===== src/rtl/mips_control.sv =====
// mips_control: multicycle control unit for the MIPS datapath.
//
// Sequences every instruction through FETCH/DECO/EXE/MEM/WB and drives all
// datapath enables, mux selects and memory strobes. Outputs are a
// combinational function of state, opcode, funct and zero. They are forced
// to 0 while reset is high.
//
// Ports:
//   clk, reset         clock; asynchronous active-high reset
//   opcode, funct      instruction register fields IR[31:26], IR[5:0]
//   zero               ALU zero flag, used only by beq/bne in EXE
//   pc_ld, ir_w        PC load, instruction register write
//   reg_rd, reg_wr     register bank read / write enables
//   mem_rd, mem_wd     memory read / write strobes
//   sel_dir            memory address source (0 PC, 1 RegALU)
//   sel_dest           write register (0 rt, 1 rd)
//   sel_dat            write data (0 RegALU, 1 RegMemoria)
//   sel_operB          ALU operand B (0 PC, 1 RegA)
//   sel_pc             next PC (0 ALU, 1 RegALU, 2 jump concat)
//   sel_operA          ALU operand A (0 RegB, 1 sext imm, 2 imm<<2, 3 const 4)
//   alu_fun            ALU op (0 ADD, 1 SUB, 2 AND, 3 OR, 4 SLT)
//   state              current state encoding
//   illegal            one-cycle pulse in DECO for unsupported instructions
//   retired            count of completed legal instructions (wraps)
//
// state | meaning
// ------+-----------------------------------------------------------
// FETCH | read instruction into IR, PC <= PC + 4
// DECO  | read register bank, RegALU <= branch target; j or illegal ends here
// EXE   | ALU operation; beq/bne resolve and end here
// MEM   | lw read / sw write at the address held in RegALU
// WB    | register bank write for R-type, addi and lw
module mips_control (
    input  logic        clk,
    input  logic        reset,
    input  logic [5:0]  opcode,
    input  logic [5:0]  funct,
    input  logic        zero,
    output logic        pc_ld,
    output logic        ir_w,
    output logic        reg_rd,
    output logic        reg_wr,
    output logic        mem_rd,
    output logic        mem_wd,
    output logic        sel_dir,
    output logic        sel_dest,
    output logic        sel_dat,
    output logic        sel_operB,
    output logic [1:0]  sel_pc,
    output logic [2:0]  sel_operA,
    output logic [2:0]  alu_fun,
    output logic [2:0]  state,
    output logic        illegal,
    output logic [31:0] retired
);

    typedef enum logic [2:0] {
        FETCH = 3'd0,
        DECO  = 3'd1,
        EXE   = 3'd2,
        MEM   = 3'd3,
        WB    = 3'd4
    } state_t;

    localparam logic [5:0] OP_R    = 6'h00;
    localparam logic [5:0] OP_LW   = 6'h23;
    localparam logic [5:0] OP_SW   = 6'h2B;
    localparam logic [5:0] OP_BEQ  = 6'h04;
    localparam logic [5:0] OP_BNE  = 6'h05;
    localparam logic [5:0] OP_ADDI = 6'h08;
    localparam logic [5:0] OP_J    = 6'h02;

    localparam logic [2:0] ALU_ADD = 3'd0;
    localparam logic [2:0] ALU_SUB = 3'd1;
    localparam logic [2:0] ALU_AND = 3'd2;
    localparam logic [2:0] ALU_OR  = 3'd3;
    localparam logic [2:0] ALU_SLT = 3'd4;

    state_t      state_q;
    state_t      state_d;
    logic        retire;

    logic        r_fun_ok;
    logic [2:0]  r_fun;
    logic        is_r, is_lw, is_sw, is_beq, is_bne, is_addi, is_j;
    logic        is_branch, is_mem, is_legal;
    logic [2:0]  exe_a;
    logic [2:0]  exe_f;

    always_comb begin
        r_fun_ok = 1'b1;
        r_fun    = ALU_ADD;
        case (funct)
            6'h20:   r_fun = ALU_ADD;
            6'h22:   r_fun = ALU_SUB;
            6'h24:   r_fun = ALU_AND;
            6'h25:   r_fun = ALU_OR;
            6'h2A:   r_fun = ALU_SLT;
            default: r_fun_ok = 1'b0;
        endcase
    end

    assign is_r      = (opcode == OP_R) && r_fun_ok;
    assign is_lw     = (opcode == OP_LW);
    assign is_sw     = (opcode == OP_SW);
    assign is_beq    = (opcode == OP_BEQ);
    assign is_bne    = (opcode == OP_BNE);
    assign is_addi   = (opcode == OP_ADDI);
    assign is_j      = (opcode == OP_J);
    assign is_branch = is_beq | is_bne;
    assign is_mem    = is_lw | is_sw;
    assign is_legal  = is_r | is_mem | is_branch | is_addi | is_j;

    // ALU selects chosen in EXE; MEM and WB repeat them so RegALU holds.
    always_comb begin
        exe_a = 3'd0;
        exe_f = ALU_ADD;
        if (is_r) begin
            exe_a = 3'd0;
            exe_f = r_fun;
        end else if (is_mem || is_addi) begin
            exe_a = 3'd1;
            exe_f = ALU_ADD;
        end else if (is_branch) begin
            exe_a = 3'd0;
            exe_f = ALU_SUB;
        end
    end

    always_comb begin
        pc_ld     = 1'b0;
        ir_w      = 1'b0;
        reg_rd    = 1'b0;
        reg_wr    = 1'b0;
        mem_rd    = 1'b0;
        mem_wd    = 1'b0;
        sel_dir   = 1'b0;
        sel_dest  = 1'b0;
        sel_dat   = 1'b0;
        sel_operB = 1'b0;
        sel_pc    = 2'd0;
        sel_operA = 3'd0;
        alu_fun   = ALU_ADD;
        illegal   = 1'b0;
        retire    = 1'b0;
        state_d   = FETCH;

        case (state_q)
            FETCH: begin
                mem_rd    = 1'b1;
                ir_w      = 1'b1;
                sel_operA = 3'd3;
                pc_ld     = 1'b1;
                state_d   = DECO;
            end
            DECO: begin
                reg_rd    = 1'b1;
                sel_operA = 3'd2;
                if (!is_legal) begin
                    illegal = 1'b1;
                end else if (is_j) begin
                    sel_pc = 2'd2;
                    pc_ld  = 1'b1;
                    retire = 1'b1;
                end else begin
                    state_d = EXE;
                end
            end
            EXE: begin
                if (is_legal && !is_j) begin
                    sel_operB = 1'b1;
                    sel_operA = exe_a;
                    alu_fun   = exe_f;
                end
                if (is_branch) begin
                    // RegALU still holds the target computed in DECO.
                    if ((is_beq && zero) || (is_bne && !zero)) begin
                        sel_pc = 2'd1;
                        pc_ld  = 1'b1;
                    end
                    retire = 1'b1;
                end else if (is_mem) begin
                    state_d = MEM;
                end else if (is_r || is_addi) begin
                    state_d = WB;
                end
            end
            MEM: begin
                if (is_mem) begin
                    sel_operB = 1'b1;
                    sel_operA = exe_a;
                    alu_fun   = exe_f;
                    sel_dir   = 1'b1;
                    if (is_lw) begin
                        mem_rd  = 1'b1;
                        state_d = WB;
                    end else begin
                        mem_wd = 1'b1;
                        retire = 1'b1;
                    end
                end
            end
            WB: begin
                if (is_r || is_addi || is_lw) begin
                    sel_operB = 1'b1;
                    sel_operA = exe_a;
                    alu_fun   = exe_f;
                    reg_wr    = 1'b1;
                    sel_dest  = is_r;
                    sel_dat   = is_lw;
                    retire    = 1'b1;
                end
            end
            default: state_d = FETCH;
        endcase

        if (reset) begin
            pc_ld     = 1'b0;
            ir_w      = 1'b0;
            reg_rd    = 1'b0;
            reg_wr    = 1'b0;
            mem_rd    = 1'b0;
            mem_wd    = 1'b0;
            sel_dir   = 1'b0;
            sel_dest  = 1'b0;
            sel_dat   = 1'b0;
            sel_operB = 1'b0;
            sel_pc    = 2'd0;
            sel_operA = 3'd0;
            alu_fun   = ALU_ADD;
            illegal   = 1'b0;
            retire    = 1'b0;
        end
    end

    always_ff @(posedge clk or posedge reset) begin
        if (reset) begin
            state_q <= FETCH;
            retired <= 32'd0;
        end else begin
            state_q <= state_d;
            if (retire) begin
                retired <= retired + 32'd1;
            end
        end
    end

    assign state = state_q;

endmodule


===== config.mk =====
export PLATFORM = ihp-sg13g2
export DESIGN_NAME = mips_control
export DESIGN_NICKNAME = d
export VERILOG_FILES = /design/src/rtl/mips_control.sv
export SDC_FILE = /design/constraint.sdc
export NUM_CORES = 1
export LEC_CHECK = 0
export ABC_AREA = 0
export BUFFER_PORTS_ARGS = -buffer_cell sg13g2_buf_4
export CORE_ASPECT_RATIO = 1.2
export CORE_MARGIN = 35
export CORE_UTILIZATION = 42
export CTS_CLUSTER_SIZE = 8
export DETAILED_ROUTE_END_ITERATION = 16
export PLACE_DENSITY = 0.68
export RECOVER_POWER = 25
export SYNTH_ARGS = -nofsm -noshare
export SYNTH_HDL_FRONTEND = slang
export SYNTH_SLANG_ARGS = --single-unit

===== constraint.sdc =====
create_clock -name clk -period 2.2 [get_ports clk]
set_clock_uncertainty 0.15 [all_clocks]
set_input_delay 0.11 -clock clk [delete_from_list [all_inputs] [get_ports clk]]
set_output_delay 0.11 -clock clk [all_outputs]
set_load 0.005 [all_outputs]

===== ihp-sg13g2_excerpts/config.mk =====
# Some lines of ihp-sg13g2/config.mk
# The design's config.mk overrides what is set with ?=.
export DONT_USE_CELLS += \
sg13g2_lgcp_1 \
sg13g2_sighold \
sg13g2_slgcp_1 \
sg13g2_dfrbp_2
export IO_PLACER_V ?= Metal2
export IO_PLACER_H ?= Metal3
export MIN_ROUTING_LAYER    ?= Metal2
export MAX_ROUTING_LAYER    ?= Metal5

===== ihp-sg13g2_excerpts/tech.lef =====
# Some lines of ihp-sg13g2/lef/sg13g2_tech.lef
LAYER Metal1
  TYPE ROUTING ;
  DIRECTION HORIZONTAL ;
  PITCH 0.42 ;
  WIDTH 0.16 ;
END Metal1
LAYER Metal2
  TYPE ROUTING ;
  DIRECTION VERTICAL ;
  PITCH 0.48 ;
  WIDTH 0.20 ;
END Metal2
LAYER Metal3
  TYPE ROUTING ;
  DIRECTION HORIZONTAL ;
  PITCH 0.42 ;
  WIDTH 0.20 ;
END Metal3
LAYER Metal4
  TYPE ROUTING ;
  DIRECTION VERTICAL ;
  PITCH 0.48 ;
  WIDTH 0.20 ;
END Metal4
LAYER Metal5
  TYPE ROUTING ;
  DIRECTION HORIZONTAL ;
  PITCH 0.42 ;
  WIDTH 0.20 ;
END Metal5
# Some lines of ihp-sg13g2/lef/sg13g2_stdcell.lef
SITE CoreSite
  CLASS CORE ;
  SIZE 0.48 BY 3.78 ;
END CoreSite

===== ihp-sg13g2_excerpts/setRC.tcl =====
# Some lines of ihp-sg13g2/setRC.tcl
# Resistance in kohm and capacitance in pF, per um of wire. Final timing uses extracted values instead.
set_layer_rc -layer Metal2 -resistance 2.53519E-03 -capacitance 1.69121E-04
set_layer_rc -layer Metal3 -resistance 1.54329E-03 -capacitance 1.82832E-04
set_layer_rc -layer Metal4 -resistance 6.31424E-04 -capacitance 1.66454E-04
set_layer_rc -layer Metal5 -resistance 6.84051E-04 -capacitance 8.57431E-05
set_wire_rc -signal -resistance 2.07259E-03 -capacitance 1.73072E-04
set_wire_rc -clock -resistance 2.48603E-03 -capacitance 1.44812E-04

===== ihp-sg13g2_excerpts/cells.lib =====
/* Excerpt of the cell library that the flow read, with its values unchanged. It holds, for a
   selection of cell families, the type with the most total area after synthesis of the first run.
   It also covers part of the worst setup path after layout of the first run. Some of that path's
   arcs have their delay table, in full. Further tables are examples, with their first few index
   points only. Other cells, attributes and tables are omitted. */
/* ihp-sg13g2/lib/sg13g2_stdcell_typ_1p20V_25C.lib */
library (sg13g2_stdcell_typ_1p20V_25C) {
  delay_model : table_lookup;
  capacitive_load_unit (1,pf);
  leakage_power_unit : "1pW";
  time_unit : "1ns";
  voltage_unit : "1V";
  nom_temperature : 25;
  nom_voltage : 1.2;
  operating_conditions (sg13g2_stdcell_typ_1p20V_25C) {
    process : 1;
    temperature : 25;
    voltage : 1.2;
  }
  power_lut_template (POWER_7x7ds1) {
    variable_1 : input_transition_time;
    variable_2 : total_output_net_capacitance;
  }
  lu_table_template (TIMING_DELAY_7x7ds1) {
    variable_1 : input_net_transition;
    variable_2 : total_output_net_capacitance;
  }
  power_lut_template (passive_POWER_7x1ds1) {
    variable_1 : input_transition_time;
  }
  cell (sg13g2_and4_2) {
    area : 16.3296;
    pin (X) {
      direction : "output";
      function : "(A*B*C*D)";
      timing () {
        related_pin : "A";
        timing_sense : positive_unate;
        timing_type : combinational;
        cell_rise (TIMING_DELAY_7x7ds1) {
          index_1 ("0.0186, 0.0966, 0.174, 0.3294, 0.6408, 1.263, 2.5074");
          index_2 ("0.001, 0.0468, 0.078, 0.1296, 0.216, 0.36, 0.6");
          values ( \
            "0.14227, 0.241777, 0.28901, 0.363027, 0.483532, 0.683175, 1.01573", \
            "0.174226, 0.273951, 0.321487, 0.395438, 0.516409, 0.717071, 1.04849", \
            "0.202519, 0.303009, 0.350588, 0.424863, 0.54581, 0.745874, 1.07851", \
            "0.246947, 0.350296, 0.398105, 0.472495, 0.593498, 0.793834, 1.12605", \
            "0.312647, 0.424253, 0.472528, 0.545647, 0.667243, 0.867597, 1.19993", \
            "0.405162, 0.530017, 0.580158, 0.654325, 0.773821, 0.972674, 1.30435", \
            "0.534839, 0.684228, 0.736955, 0.815581, 0.936277, 1.13238, 1.46315" \
          );
        }
      }
    }
    pin (A) {
      direction : "input";
      capacitance : 0.00237367;
      rise_capacitance : 0.00236495;
      fall_capacitance : 0.0023824;
    }
    pin (B) {
      direction : "input";
      capacitance : 0.00249258;
      rise_capacitance : 0.00253172;
      fall_capacitance : 0.00245345;
    }
    pin (C) {
      direction : "input";
      capacitance : 0.00249039;
      rise_capacitance : 0.00253879;
      fall_capacitance : 0.00244199;
    }
    pin (D) {
      direction : "input";
      capacitance : 0.0024971;
      rise_capacitance : 0.00255491;
      fall_capacitance : 0.00243929;
    }
  }
  cell (sg13g2_dfrbpq_1) {
    area : 48.9888;
    cell_leakage_power : 510.516;
    pin (Q) {
      direction : "output";
      function : "IQ";
      timing () {
        related_pin : "CLK";
        timing_sense : non_unate;
        timing_type : rising_edge;
        cell_rise (TIMING_DELAY_7x7ds1) {
          index_1 ("0.0186, 0.0966, 0.174, 0.3294, 0.6408, 1.263, 2.5074");
          index_2 ("0.001, 0.0234, 0.039, 0.0648, 0.108, 0.18, 0.3");
          values ( \
            "0.156312, 0.221556, 0.264872, 0.336742, 0.456284, 0.655461, 0.98727", \
            "0.193883, 0.259702, 0.303134, 0.374646, 0.494267, 0.693571, 1.02603", \
            "0.219552, 0.28525, 0.328671, 0.400172, 0.519756, 0.718981, 1.05283", \
            "0.258003, 0.323679, 0.367198, 0.438686, 0.558207, 0.75734, 1.0894", \
            "0.313349, 0.378983, 0.422406, 0.494019, 0.613563, 0.812697, 1.14462", \
            "0.389671, 0.455303, 0.498808, 0.570266, 0.689911, 0.889149, 1.22102", \
            "0.492522, 0.55849, 0.601935, 0.673454, 0.793027, 0.992345, 1.32417" \
          );
        }
      }
    }
    pin (CLK) {
      direction : "input";
      capacitance : 0.00276968;
      rise_capacitance : 0.00296935;
      fall_capacitance : 0.00253673;
      internal_power () {
        rise_power (passive_POWER_7x1ds1) {
          index_1 ("0.0186, 0.0966, 0.174");
          values ( \
            "0.0110468, 0.0106605, 0.0106869" \
          );
        }
      }
    }
    pin (D) {
      direction : "input";
      capacitance : 0.00141962;
      rise_capacitance : 0.00140953;
      fall_capacitance : 0.00142972;
    }
    pin (RESET_B) {
      direction : "input";
      capacitance : 0.00508666;
      rise_capacitance : 0.00509659;
      fall_capacitance : 0.00507838;
    }
    ff (IQ,IQN) {
      clear : "RESET_B'";
      clocked_on : "CLK";
      next_state : "D";
    }
  }
  cell (sg13g2_nand4_1) {
    area : 10.8864;
    cell_leakage_power : 91.5718;
    pin (Y) {
      direction : "output";
      function : "!(A*B*C*D)";
    }
    pin (A) {
      direction : "input";
      capacitance : 0.00287103;
      rise_capacitance : 0.00290247;
      fall_capacitance : 0.00283958;
    }
    pin (B) {
      direction : "input";
      capacitance : 0.00301034;
      rise_capacitance : 0.00310698;
      fall_capacitance : 0.00291369;
    }
    pin (C) {
      direction : "input";
      capacitance : 0.00302907;
      rise_capacitance : 0.00313842;
      fall_capacitance : 0.00291972;
    }
    pin (D) {
      direction : "input";
      capacitance : 0.00299934;
      rise_capacitance : 0.00312127;
      fall_capacitance : 0.00287742;
    }
  }
  cell (sg13g2_nor4_1) {
    area : 10.8864;
    pin (Y) {
      direction : "output";
      function : "!(A+B+C+D)";
      timing () {
        related_pin : "B";
        timing_sense : negative_unate;
        timing_type : combinational;
        cell_rise (TIMING_DELAY_7x7ds1) {
          index_1 ("0.0186, 0.0966, 0.174, 0.3294, 0.6408, 1.263, 2.5074");
          index_2 ("0.001, 0.0234, 0.039, 0.0648, 0.108, 0.18, 0.3");
          values ( \
            "0.110973, 0.377816, 0.561058, 0.863887, 1.37066, 2.21586, 3.62286", \
            "0.136035, 0.404107, 0.587948, 0.891238, 1.39861, 2.24406, 3.65119", \
            "0.152795, 0.425111, 0.609337, 0.912966, 1.42021, 2.26533, 3.6744", \
            "0.176436, 0.465207, 0.650311, 0.954239, 1.46609, 2.30749, 3.71512", \
            "0.20601, 0.536736, 0.730395, 1.03846, 1.54689, 2.39279, 3.80151", \
            "0.242056, 0.649116, 0.865109, 1.19216, 1.71385, 2.56176, 3.97013", \
            "0.303205, 0.820733, 1.07775, 1.44935, 2.01475, 2.89457, 4.31428" \
          );
        }
      }
    }
    pin (A) {
      direction : "input";
      capacitance : 0.00298675;
      rise_capacitance : 0.0029524;
      fall_capacitance : 0.00302109;
    }
    pin (B) {
      direction : "input";
      capacitance : 0.003003;
      rise_capacitance : 0.00299387;
      fall_capacitance : 0.00301212;
    }
    pin (C) {
      direction : "input";
      capacitance : 0.00297233;
      rise_capacitance : 0.00298617;
      fall_capacitance : 0.00295848;
    }
    pin (D) {
      direction : "input";
      capacitance : 0.00283259;
      rise_capacitance : 0.00292446;
      fall_capacitance : 0.00274073;
    }
  }
  cell (sg13g2_xnor2_1) {
    area : 14.5152;
    cell_leakage_power : 194.767;
    pin (Y) {
      direction : "output";
      function : "!(A^B)";
      internal_power () {
        related_pin : "B";
        rise_power (POWER_7x7ds1) {
          index_1 ("0.0186, 0.0966, 0.174");
          index_2 ("0.001, 0.0234");
          values ( \
            "0.00795466, 0.0079216", \
            "0.00761747, 0.00777512", \
            "0.00762305, 0.00778906" \
          );
        }
      }
    }
    pin (A) {
      direction : "input";
      capacitance : 0.00562179;
      rise_capacitance : 0.00565498;
      fall_capacitance : 0.0055886;
    }
    pin (B) {
      direction : "input";
      capacitance : 0.00508831;
      rise_capacitance : 0.00510961;
      fall_capacitance : 0.00506701;
    }
  }
}

======== Use of the excerpt's cells after synthesis of the first run ========
instances and area
  library cell      count  area of all instances (um^2)
  dfrbpq_1          35     1714.6
  xnor2_1           24     348.4
  nand4_1           13     141.5
  nor4_1            5      54.4
  and4_2            1      16.3
  other types (26)  136    1248.2
  all cells         214    3523.5

======== Worst setup path after layout of the first run, arc by arc ========
Extracted parasitics: loads include the wires, and delays are computed at the effective capacitance, not at the whole load.
start of the path
  path kind ............................... reg-to-reg
  clock arrival at the launching flip-flop .. 0.2227 ns
arc by arc
  library cell  arc       edges         wire delay to the input (ns)  input transition (ns)  fanout  load (pF)  cell delay (ns)  arrival at the output (ns)
  dfrbpq_1      CLK -> Q  rise -> rise  0.0000                        0.0399                 6       0.0343     0.2620           0.4847
  and4_2        A -> X    rise -> rise  0.0002                        0.1442                 4       0.0173     0.2273           0.7122
  nand4_1       D -> Y    rise -> fall  0.0002                        0.0692                 2       0.0132     0.1979           0.9103
  nor4_2        D -> Y    fall -> rise  0.0002                        0.1801                 2       0.0070     0.1436           1.0542
  nand4_1       C -> Y    rise -> fall  0.0001                        0.1372                 6       0.0266     0.3259           1.3802
  nor4_1        B -> Y    fall -> rise  0.0003                        0.3147                 1       0.0069     0.2502           1.6307
  xor2_1        B -> X    rise -> rise  0.0000                        0.1978                 1       0.0028     0.1426           1.7733
end of the path
  arrival ................................. 1.7733 ns
  required time ........................... 2.1514 ns
  slack ................................... 0.3780 ns

==> flow_summary_export.csv, run 1 <==
group,metric,value,unit
outcome,status,"finished, final reports clean",
clock_tree,cts_tree,"built",
global_route,antenna_found_initial,0,
job,maxCapViolations,0,
layout,drive_above_1_share,0.234,
hold_path,min_to,"state[2]",
sta,period_share,0.828,
layout,fin_util,0.596,
route,drt_iter0_markers,63,
layout,fillers,421,
pwr,clkPwrFrac,0.219,
sta,worst_pin_slew,0.315,ns
clock_tree,cts_hold_buf,0,
synthesis,synth_fp_nets,229,
pwr,power_frac_seq,0.646,
synthesis,netlist.area_leader.share,0.487,
clock_tree,clk_pin_slew,0.04,ns
route,ant_nets,0,
setup_path,rr_startpoint,"retired[0]",
synthesis,synth_area_per_cell,16.5,sq um
sta,finalHoldViolations,0,
global_route,grt_max_degree,9,
sta,max_freq,549,MHz
sta,rsz0062_at_grt,"no",
synthesis,synth.area.top_cells,"dfrbpq_1 (49%), xnor2_1 (9.9%), nand4_1 (4.0%)",
hold_path,worstHoldStart,"opcode[3]",
setup_path,end_kind,"flop",
clock_tree,postCtsSetupBuffers,0,
placement,numPortBuffers,67,
route,vias_per_cell,5.69,
floorplanning,initial_utilization,0.446,
setup_path,reg2reg_slack,0.38,ns
layout,ff_latch_area,1710,sq um
setup_path,start_kind,"flop",
clock_tree,clk_latency,0.22,ns
clock_tree,numCtsBuffers,9,
pwr,cellPowerDensity,293,nW/um^2
route,wl,8210,um
setup_path,critical_path_class,"flop to flop",
sta,max-slew-margin-rel,0.875,
setup_path,critPathRequiredTime,2.15,ns
global_route,grt_pass1_wl,12000,um
route,avgRoutedWirePerCell,27.1,um
setup_path,crit_top_cell,"nand4_1",
sta,fin_tns_setup,0,ns
global_route,grt.total_usage,0.0420,
sta,setup_viol,0,
layout,antenna_cells,0,
pwr,p_leak,230,nW
global_route,overflow,0,
setup_path,r2r_cells,6,
pwr,switching_power,0.253,mW
layout,synthToLayoutAreaGrowth,33.5,%
setup_path,slowest_stage,"nand4_1",
pwr,internal_power,1.13,mW
floorplanning,core-area,7890,sq um
sta,fin_crit,1.82,ns
clock_tree,htreeDepth,3,
synthesis,yosysUniqueCellTypes,31,
route,drc_errors,0,
placement,hpwl,6960,um
synthesis,synth_top_area_cell,"dfrbpq_1",
setup_path,path_cells,"and4_2 > nand4_1 > nor4_2 > nand4_1 > nor4_1 > xor2_1",
global_route,grt_pass1_vias,1708,
clock_tree,cts.sinks,35,
floorplanning,taps,0,
synthesis,yosysWarnings,1,
clock_tree,cts_buffer_depth,2,
floorplanning,rows,25,
synthesis,synthCells,214,
setup_path,crit_fanout,6,
floorplanning,ios,69,
sta,finalMaxSlewViolations,0,
route,drtPass1Iterations,4,
pwr,peakVddDrop,0.00306,V
layout,final_nets,315,
synthesis,synth_area,3520,sq um
floorplanning,chipWidth,154,um
placement,routabilityCongestion,0.545,
layout,multi_input_area,1670,sq um
hold_path,hold-path-cell-count,5,
floorplanning,die-area,26200,sq um
clock_tree,cts_root_buf,"buf_4",
setup_path,cpPeakStageDelay,0.33,ns
floorplanning,die_h,170,um
route,num_vias,1723,
sta,drv_fanout,0,
pwr,swShare,0.183,
hold_path,min_path_type,"input pin to flop",
pwr,comb_power_share,0.135,
pwr,finalPower,1.38,mW
setup_path,arrival,1.77,ns
clock_tree,cts_resized,0,
setup_path,reg2reg_to,"retired[31]",
synthesis,ys_ff_latch,35,
synthesis,synth-seq-area-share,0.487,
## metrics by stage
stage	hold slack (ns)	setup slack, ns	instance area, sq um	instances
2_1_floorplan	0.0972	0.346	3520	214
3_3_place_gp	0.127	0.412	4550	289
3_5_place_dp	0.137	0.390	4550	289
4_1_cts	0.0968	0.368	4710	303
5_1_grt	0.116	0.197	4700	303
6_report	0.120	0.378	4700	303
## registers in the layout (all words and copies together), names as in the netlist
signal   flops
retired     32
state        3
## cell families after synthesis
| family | count (synthesis) | share of synthesized area |
|---|---|---|
| simple gates | 107 | 0.288 |
| flops | 35 | 0.487 |
| compound gates | 16 | 0.0463 |
| buf+inv | 21 | 0.0360 |
| mux | 1 | 0.00515 |
| xor+xnor | 33 | 0.136 |
| other cells | 1 | 0.00206 |
## cells in the mapped netlist
master    number
xnor2_1       24
buf_1          7
or4_2          1
nand2b_1       5
nor4_2         1
nand2_1       14
xor2_1         9
inv_1         14
a21oi_1        5
or2_2          1
and3_1         5
or3_1          1
and4_2         1
and4_1         2
a221oi_1       1
o21ai_1        5
a21o_1         2
or4_1          1
a22oi_1        3
nor3_1        14
nand4_1       13
nand3_1       11
nor2_1        19
nor4_1         5
mux2_1         1
nor2b_1        4
nand3b_1       1
and2_1         7
dfrbpq_1      35
or2_1          1
tielo          1
## power groups by stage
stage               clock (mW)  combinational, mW  sequential [mW]
floorplan                    0             0.0751            0.897
CTS                      0.311              0.188            0.890
detailed placement           0              0.187            0.900
finish                   0.302              0.186            0.890
global placement             0              0.188            0.900
global route             0.340              0.201            0.893
## worst max-delay path by stage
stage	start	endpoint	slack, ns	depth (start not counted)
after global placement	retired[0]	retired[30]	0.41	6
after global routing	retired[0]	retired[31]	0.20	6
after floorplan	retired[1]	retired[31]	0.35	6
after detailed placement	retired[0]	retired[31]	0.39	6
final	retired[0]	retired[31]	0.38	6
after CTS	retired[0]	retired[31]	0.37	6
## metal layers
layer   wire length (um)  global-route usage  part of all wire
Metal3              4310              0.0796              0.52
Metal4                62                   0            0.0076
Metal5                 0                   0                 0
Metal2              3840              0.0892              0.47
## cells in the final DEF, fill, tap and decap left out, types with 2 or more instances in the layout
cell           synthesis  final
dfrbpq_1              35     35
buf_1                  7     16
nor2_1                19     19
nor3_1                14     14
nand2_1               14     14
nor2b_1                4      4
inv_1                 14     19
a21o_1                 2      2
and2_1                 7      7
nand3_1               11     11
buf_4                  0     67
xnor2_1               24     24
and4_1                 2      2
xor2_1                 9      9
a22oi_1                3      3
a21oi_1                5      5
dlygate4sd2_1          0      8
and3_1                 5      5
nor4_1                 5      5
nand4_1               13     13
o21ai_1                5      5
nand2b_1               5      5
## cell type report
type	count	area share
multi-input combinational	157	0.356
clock buffer	9	0.0278
timing repair buffer	82	0.228
sequential	35	0.364
tie	1	0.00154
inverter	14	0.0162
clock inverter	5	0.00578
## critical path: cells and delay by family (launching register included)
kind / cells / cell delay, ns
xor+xnor: 1 / 0.14
simple gates: 5 / 1.15
flops: 1 / 0.26
(Power assumes the default switching activity.)
==> inputs of run 2 (changes only) <==
Settings changed: ABC_AREA 0 to 1, PLACE_DENSITY 0.68 to 0.71.
Clock period 2.2 ns to 1.61 ns, I/O delays scaled along.
==> run 2 against run 1 <==
Against the previous run:
- wire length rose by 0.57%
- critical path depth rose by 7
- non-clock buffer count is 16 higher
- worst setup slack worse by 0.27 ns
- flip-flop and latch count unchanged
- combinational power increased by 34%
- critical path type unchanged
- largest cell class unchanged
==> flow_summary_export.csv, run 2 <==
group,metric,value,unit
pwr,switching_power,0.331,mW
sta,fin_crit,1.50,ns
sta,period_share,0.934,
setup_path,rr_startpoint,"state[1]",
setup_path,r2r_cells,13,
hold_path,worstHoldStart,"opcode[3]",
synthesis,yosysWarnings,1,
layout,fin_cells,352,
route,wl,8260,um
route,num_vias,1759,
pwr,peakVddDrop,0.00386,V
synthesis,synth-seq-area-share,0.488,
placement,dpl_cell_area,4670,sq um
layout,antenna_cells,0,
setup_path,end_kind,"flop",
placement,hpwl,7070,um
synthesis,synth_area,3510,sq um
global_route,overflow,0,
setup_path,critical_path_class,"flop to flop",
synthesis,synth_area_per_cell,14.6,sq um
route,ant_nets,0,
route,drtPass1Iterations,4,
clock_tree,numCtsBuffers,9,
synthesis,ys_top_cells_by_count,"inv_1 (42), nand2_1 (38), dfrbpq_1 (35)",
sta,worst_pin_slew,0.238,ns
clock_tree,clk_latency,0.22,ns
global_route,grt_max_degree,9,
placement,dp_cells,333,
synthesis,synth_top_area_cell,"dfrbpq_1",
floorplanning,initial_utilization,0.448,
pwr,swShare,0.178,
route,drt_iter0_markers,72,
floorplanning,chipWidth,153,um
sta,finalMaxSlewViolations,0,
job,maxCapViolations,0,
hold_path,min_path_type,"input pin to flop",
synthesis,synthCells,241,
sta,setup_viol,0,
placement,numPortBuffers,67,
synthesis,netlist.area_leader.share,0.488,
floorplanning,die_h,170,um
layout,layout_common_cells,"buf_4 (72), inv_1 (47), nand2_1 (37)",
global_route,antenna_found_initial,0,
hold_path,min_to,"state[2]",
global_route,grt_pass1_vias,1835,
layout,layout_commonest_cell,"buf_4",
pwr,clkPwrFrac,0.224,
sta,max_freq,665,MHz
synthesis,synth.area.top_cells,"dfrbpq_1 (49%), nand2_1 (7.9%), xnor2_1 (6.6%)",
layout,final_nets,364,
synthesis,yosysUniqueCellTypes,23,
clock_tree,cts.sinks,35,
floorplanning,core-area,7850,sq um
clock_tree,htreeDepth,3,
layout,regMostFlops,"retired",
route,drc_errors,0,
sta,drv_fanout,0,
setup_path,reg2reg_slack,0.11,ns
synthesis,synth_fp_nets,256,
setup_path,reg2reg_to,"retired[5]",
sta,finalHoldViolations,0,
placement,routabilityCongestion,0.543,
clock_tree,clk_pin_slew,0.04,ns
synthesis,ys.flop_type,"dfrbpq_1",
route,avgRoutedWirePerCell,23.5,um
global_route,grt_pass1_wl,12200,um
pwr,p_leak,208,nW
sta,max-slew-margin-rel,0.905,
pwr,cellPowerDensity,375,nW/um^2
setup_path,crit_start,"state[1]",
layout,largest_register_ff_count,32,
clock_tree,cts_tree,"built",
setup_path,crit_fanout,5,
floorplanning,ios,69,
setup_path,start_kind,"flop",
hold_path,hold-path-cell-count,4,
global_route,grt.total_usage,0.0427,
floorplanning,die-area,26100,sq um
placement,pre_cts_slack,0.0333,ns
setup_path,arrival,1.45,ns
synthesis,synth_most_common_cell,"inv_1",
layout,fin_util,0.632,
pwr,comb_power_share,0.134,
pwr,power_frac_seq,0.642,
sta,rsz0062_at_grt,"yes",
sta,fin_ws,0.106,ns
route,vias_per_cell,5.00,
clock_tree,cts_buffer_depth,2,
floorplanning,rows,25,
outcome,status,"finished, final reports clean",
setup_path,critPathRequiredTime,1.56,ns
layout,drive_above_1_share,0.293,
floorplanning,taps,0,
layout,fillers,441,
layout,design_area,4960,sq um
clock_tree,cts_root_buf,"buf_4",
pwr,internal_power,1.53,mW
synthesis,ys_ff_latch,35,
layout,synthToLayoutAreaGrowth,41.2,%
## run 2: changes by cell type in the layout (fill, tap and decap cells not counted), sizes merged, moves of 5 or more
| cell | change |
|---|---|
| inv | +32 |
| nand2 | +26 |
| buf | +17 |
| nand4 | -8 |
| nor2 | +8 |
| xnor2 | -8 |
| and2 | -7 |
| a21oi | +6 |
| nand2b | -5 |
| nor2b | +5 |
## run 2: final cells by class
class	count	area, sq um	area share
clock buffer	9	131	0.0263
clock inverter	5	27.2	0.00549
inverter	46	261	0.0527
multi-input combinational	158	1580	0.319
sequential	35	1720	0.346
tie	1	7.26	0.00146
timing repair buffer	98	1230	0.249
## run 2: through the flow
step                setup TNS (ns)  hold WS [ns]  power, mW
floorplan                        0        0.0359       1.29
global placement                 0         0.134       1.45
detailed placement               0         0.137       1.45
CTS                              0       0.00796       1.87
global route               -0.0410        0.0278       1.93
finish                           0        0.0273       1.86
## run 2: logic make-up after synthesis
kind of cell | after synthesis | synth area share
and+or+nand+nor | 115 | 0.287
DFF | 35 | 0.488
xor gates and xnor gates | 22 | 0.0909
other | 1 | 0.00207
AOI/OAI and AO/OA | 21 | 0.0553
buffers and inverters | 47 | 0.0764
## run 2: worst max-delay path by stage
stage,end
4_1_cts,retired[16]
6_report,retired[5]
5_1_grt,retired[11]
2_1_floorplan,retired[22]
3_3_place_gp,retired[9]
3_5_place_dp,retired[9]
## run 2: metal layers
metal	GRT usage	routed length (um)
Metal3	0.0717	3730
Metal5	0	0
Metal4	0	40
Metal2	0.102	4490
## run 2: critical path: stages (launching register included)
cell and delay, ns:
dfrbpq_1 0.19, inv_2 0.05, nor2_1 0.08, nand2_1 0.08, nor2_1 0.09, nand2_1 0.09
nand2_1 0.06, nor2_1 0.05, nand2_2 0.06, inv_2 0.05, buf_2 0.10, nor3_1 0.12
buf_2 0.12, xnor2_1 0.08
## run 2: what timing repair did
action	4_1_cts	5_1_grt
resized for setup	0	15
setup buffers	0	2
hold endpoints to repair	5	0
hold buffers	4	0
setup endpoints to repair	0	22
## run 2: power groups by stage
stage,clock network [mW],logic [mW],registers (mW)
final,0.416,0.249,1.19
after global routing,0.461,0.278,1.19
after CTS,0.428,0.248,1.19
after detailed placement,0,0.243,1.20
after global placement,0,0.242,1.20
after floorplan,0,0.0796,1.21
==> inputs of run 3 (changes only) <==
Settings changed: PLACE_DENSITY 0.71 to 0.68.
Clock period 1.61 ns to 1.75 ns, I/O delays scaled along.
==> run 3 against run 2 <==
Against the previous run:
- flip-flop and latch count unchanged
- sequential share of layout area increased by 1.4 points
- worst setup slack got worse by 0.015 ns
- non-clock buffer count decreased by 16
- global-route usage about the same
- cell count decreased by 4.5%
- total power decreased by 9.0%
- wire length decreased by 1.5%
- count of clock-buffer cells in the layout unchanged
- utilization decreased by 2.5 points
- highest routed layer unchanged
==> flow_summary_export.csv, run 3 (synthesis gave the netlist of run 2 again) <==
group,metric,value,unit
hold_path,min_path_type,"input pin to flop",
route,drtPass1Iterations,4,
pwr,comb_power_share,0.123,
floorplanning,taps,0,
clock_tree,clk_latency,0.22,ns
layout,layout_commonest_cell,"buf_4",
sta,fin_tns_setup,0,ns
layout,antenna_cells,0,
global_route,antenna_found_initial,0,
sta,finalMaxSlewViolations,0,
pwr,clkPwrFrac,0.224,
route,avgRoutedWirePerCell,24.2,um
pwr,cellPowerDensity,355,nW/um^2
layout,layout_common_cells,"buf_4 (47), inv_1 (46), nand2_1 (36)",
pwr,finalPower,1.69,mW
route,ant_nets,0,
sta,max-slew-margin-rel,0.897,
floorplanning,rows,25,
route,wl,8140,um
clock_tree,numCtsBuffers,9,
layout,regMostFlops,"retired",
sta,rsz0062_at_grt,"yes",
sta,worst_pin_slew,0.257,ns
clock_tree,cts_tree,"built",
sta,max_freq,603,MHz
layout,fin_cells,336,
clock_tree,cts_root_buf,"buf_4",
setup_path,cpPeakStageDelay,0.39,ns
clock_tree,cts_buffer_depth,2,
clock_tree,htreeDepth,3,
pwr,power_frac_seq,0.653,
floorplanning,initial_utilization,0.448,
placement,dpl_cell_area,4550,sq um
route,drc_errors,0,
layout,final_nets,348,
global_route,grt_pass1_wl,12200,um
layout,fillers,442,
outcome,status,"finished, final reports clean",
pwr,internal_power,1.39,mW
placement,dp_cells,317,
setup_path,path_cells,"buf_4 > dlygate4sd3_1 > nor3_2 > nand3_1 > nor2_2 > nor2_1 > nand2_2 > inv_2 > nor2_1 > nand2_1 > nor3_2 > xnor2_1",
pwr,peakVddDrop,0.00233,V
setup_path,slowest_stage,"dlygate4sd3_1",
placement,hpwl,7010,um
sta,drv_fanout,0,
sta,fin_crit,1.66,ns
setup_path,arrival,1.60,ns
sta,period_share,0.948,
sta,finalHoldViolations,0,
layout,multi_input_area,1540,sq um
setup_path,crit_fanout,6,
layout,design_area,4760,sq um
layout,ff_latch_area,1710,sq um
job,maxCapViolations,0,
layout,largest_register_ff_count,32,
floorplanning,die-area,26100,sq um
setup_path,critical_path_class,"input pin to flop",
setup_path,start_kind,"input pin",
sta,setup_viol,0,
floorplanning,die_h,170,um
global_route,grt.total_usage,0.0429,
route,num_vias,1715,
sta,fin_ws,0.0917,ns
layout,fin_util,0.606,
floorplanning,chipWidth,153,um
layout,synthToLayoutAreaGrowth,35.5,%
pwr,switching_power,0.297,mW
route,vias_per_cell,5.10,
global_route,grt_max_degree,9,
clock_tree,cts.sinks,35,
clock_tree,clk_pin_slew,0.04,ns
layout,drive_above_1_share,0.202,
floorplanning,ios,69,
global_route,grt_pass1_vias,1730,
global_route,overflow,0,
route,drt_iter0_markers,101,
floorplanning,core-area,7850,sq um
placement,pre_cts_slack,0.0773,ns
placement,numPortBuffers,67,
sta,hold_slack,0.0313,ns
pwr,p_leak,219,nW
pwr,swShare,0.176,
placement,routabilityCongestion,0.538,
setup_path,critPathRequiredTime,1.69,ns
setup_path,end_kind,"flop",
## run 3: changes by cell type in the layout (fill, tap and decap cells not counted), moves of 2 or more
cell | previous run | this run
buf_1 | 23 | 16
buf_2 | 5 | 1
buf_4 | 72 | 47
dlygate4sd2_1 | 4 | 23
nor2_1 | 22 | 24
nor2_2 | 5 | 3
nor3_1 | 5 | 8
nor3_2 | 10 | 7
## run 3: area by class of cell
cell class | count | area share
clock buffer | 9 | 0.0274
tie | 1 | 0.00152
clock inverter | 5 | 0.00572
timing repair buffer | 82 | 0.226
multi-input combinational | 158 | 0.324
sequential | 35 | 0.360
inverter | 46 | 0.0553
## run 3: power groups by stage
| stage | Combinational (mW) | Clock [mW] | Sequential, mW |
|---|---|---|---|
| 4_1_cts | 0.215 | 0.390 | 1.10 |
| 6_report | 0.208 | 0.379 | 1.10 |
| 5_1_grt | 0.227 | 0.425 | 1.10 |
| 3_3_place_gp | 0.210 | 0 | 1.11 |
| 2_1_floorplan | 0.0733 | 0 | 1.11 |
| 3_5_place_dp | 0.210 | 0 | 1.12 |
## run 3: routing by layer
layer,track usage,routed length (um),vias to the layer above
Metal3,0.0690,3560,14
Metal5,0,0,-
Metal4,0,70,0
Metal1,-,-,975
Metal2,0.107,4500,726
## run 3: path summary, 6_finish.rpt
check / startpoint / end / slack [ns] / cells after the start
min in group asynchronous: reset / state[2] / 0.38 / 3
hold reg to reg: retired[12] / retired[12] / 0.14 / 1
setup / recovery: opcode[4] / retired[16] / 0.09 / 12
max in group asynchronous: reset / retired[28] / 0.29 / 6
hold / removal: opcode[3] / state[2] / 0.03 / 4
setup reg to reg: state[0] / retired[16] / 0.10 / 11
## run 3: worst max-delay path, delay by kind of cell
family	cells	cell delay, ns
simple gates	8	0.89
xor+xnor	1	0.11
buf+inv	3	0.51
## run 3: what timing repair did
| action | in CTS | in global routing |
|---|---|---|
| resized for setup | 0 | 5 |
| endpoints found under the hold margin | 4 | 0 |
| hold buffers | 4 | 0 |
| setup buffers | 0 | 1 |
| endpoints found under the setup margin | 0 | 9 |
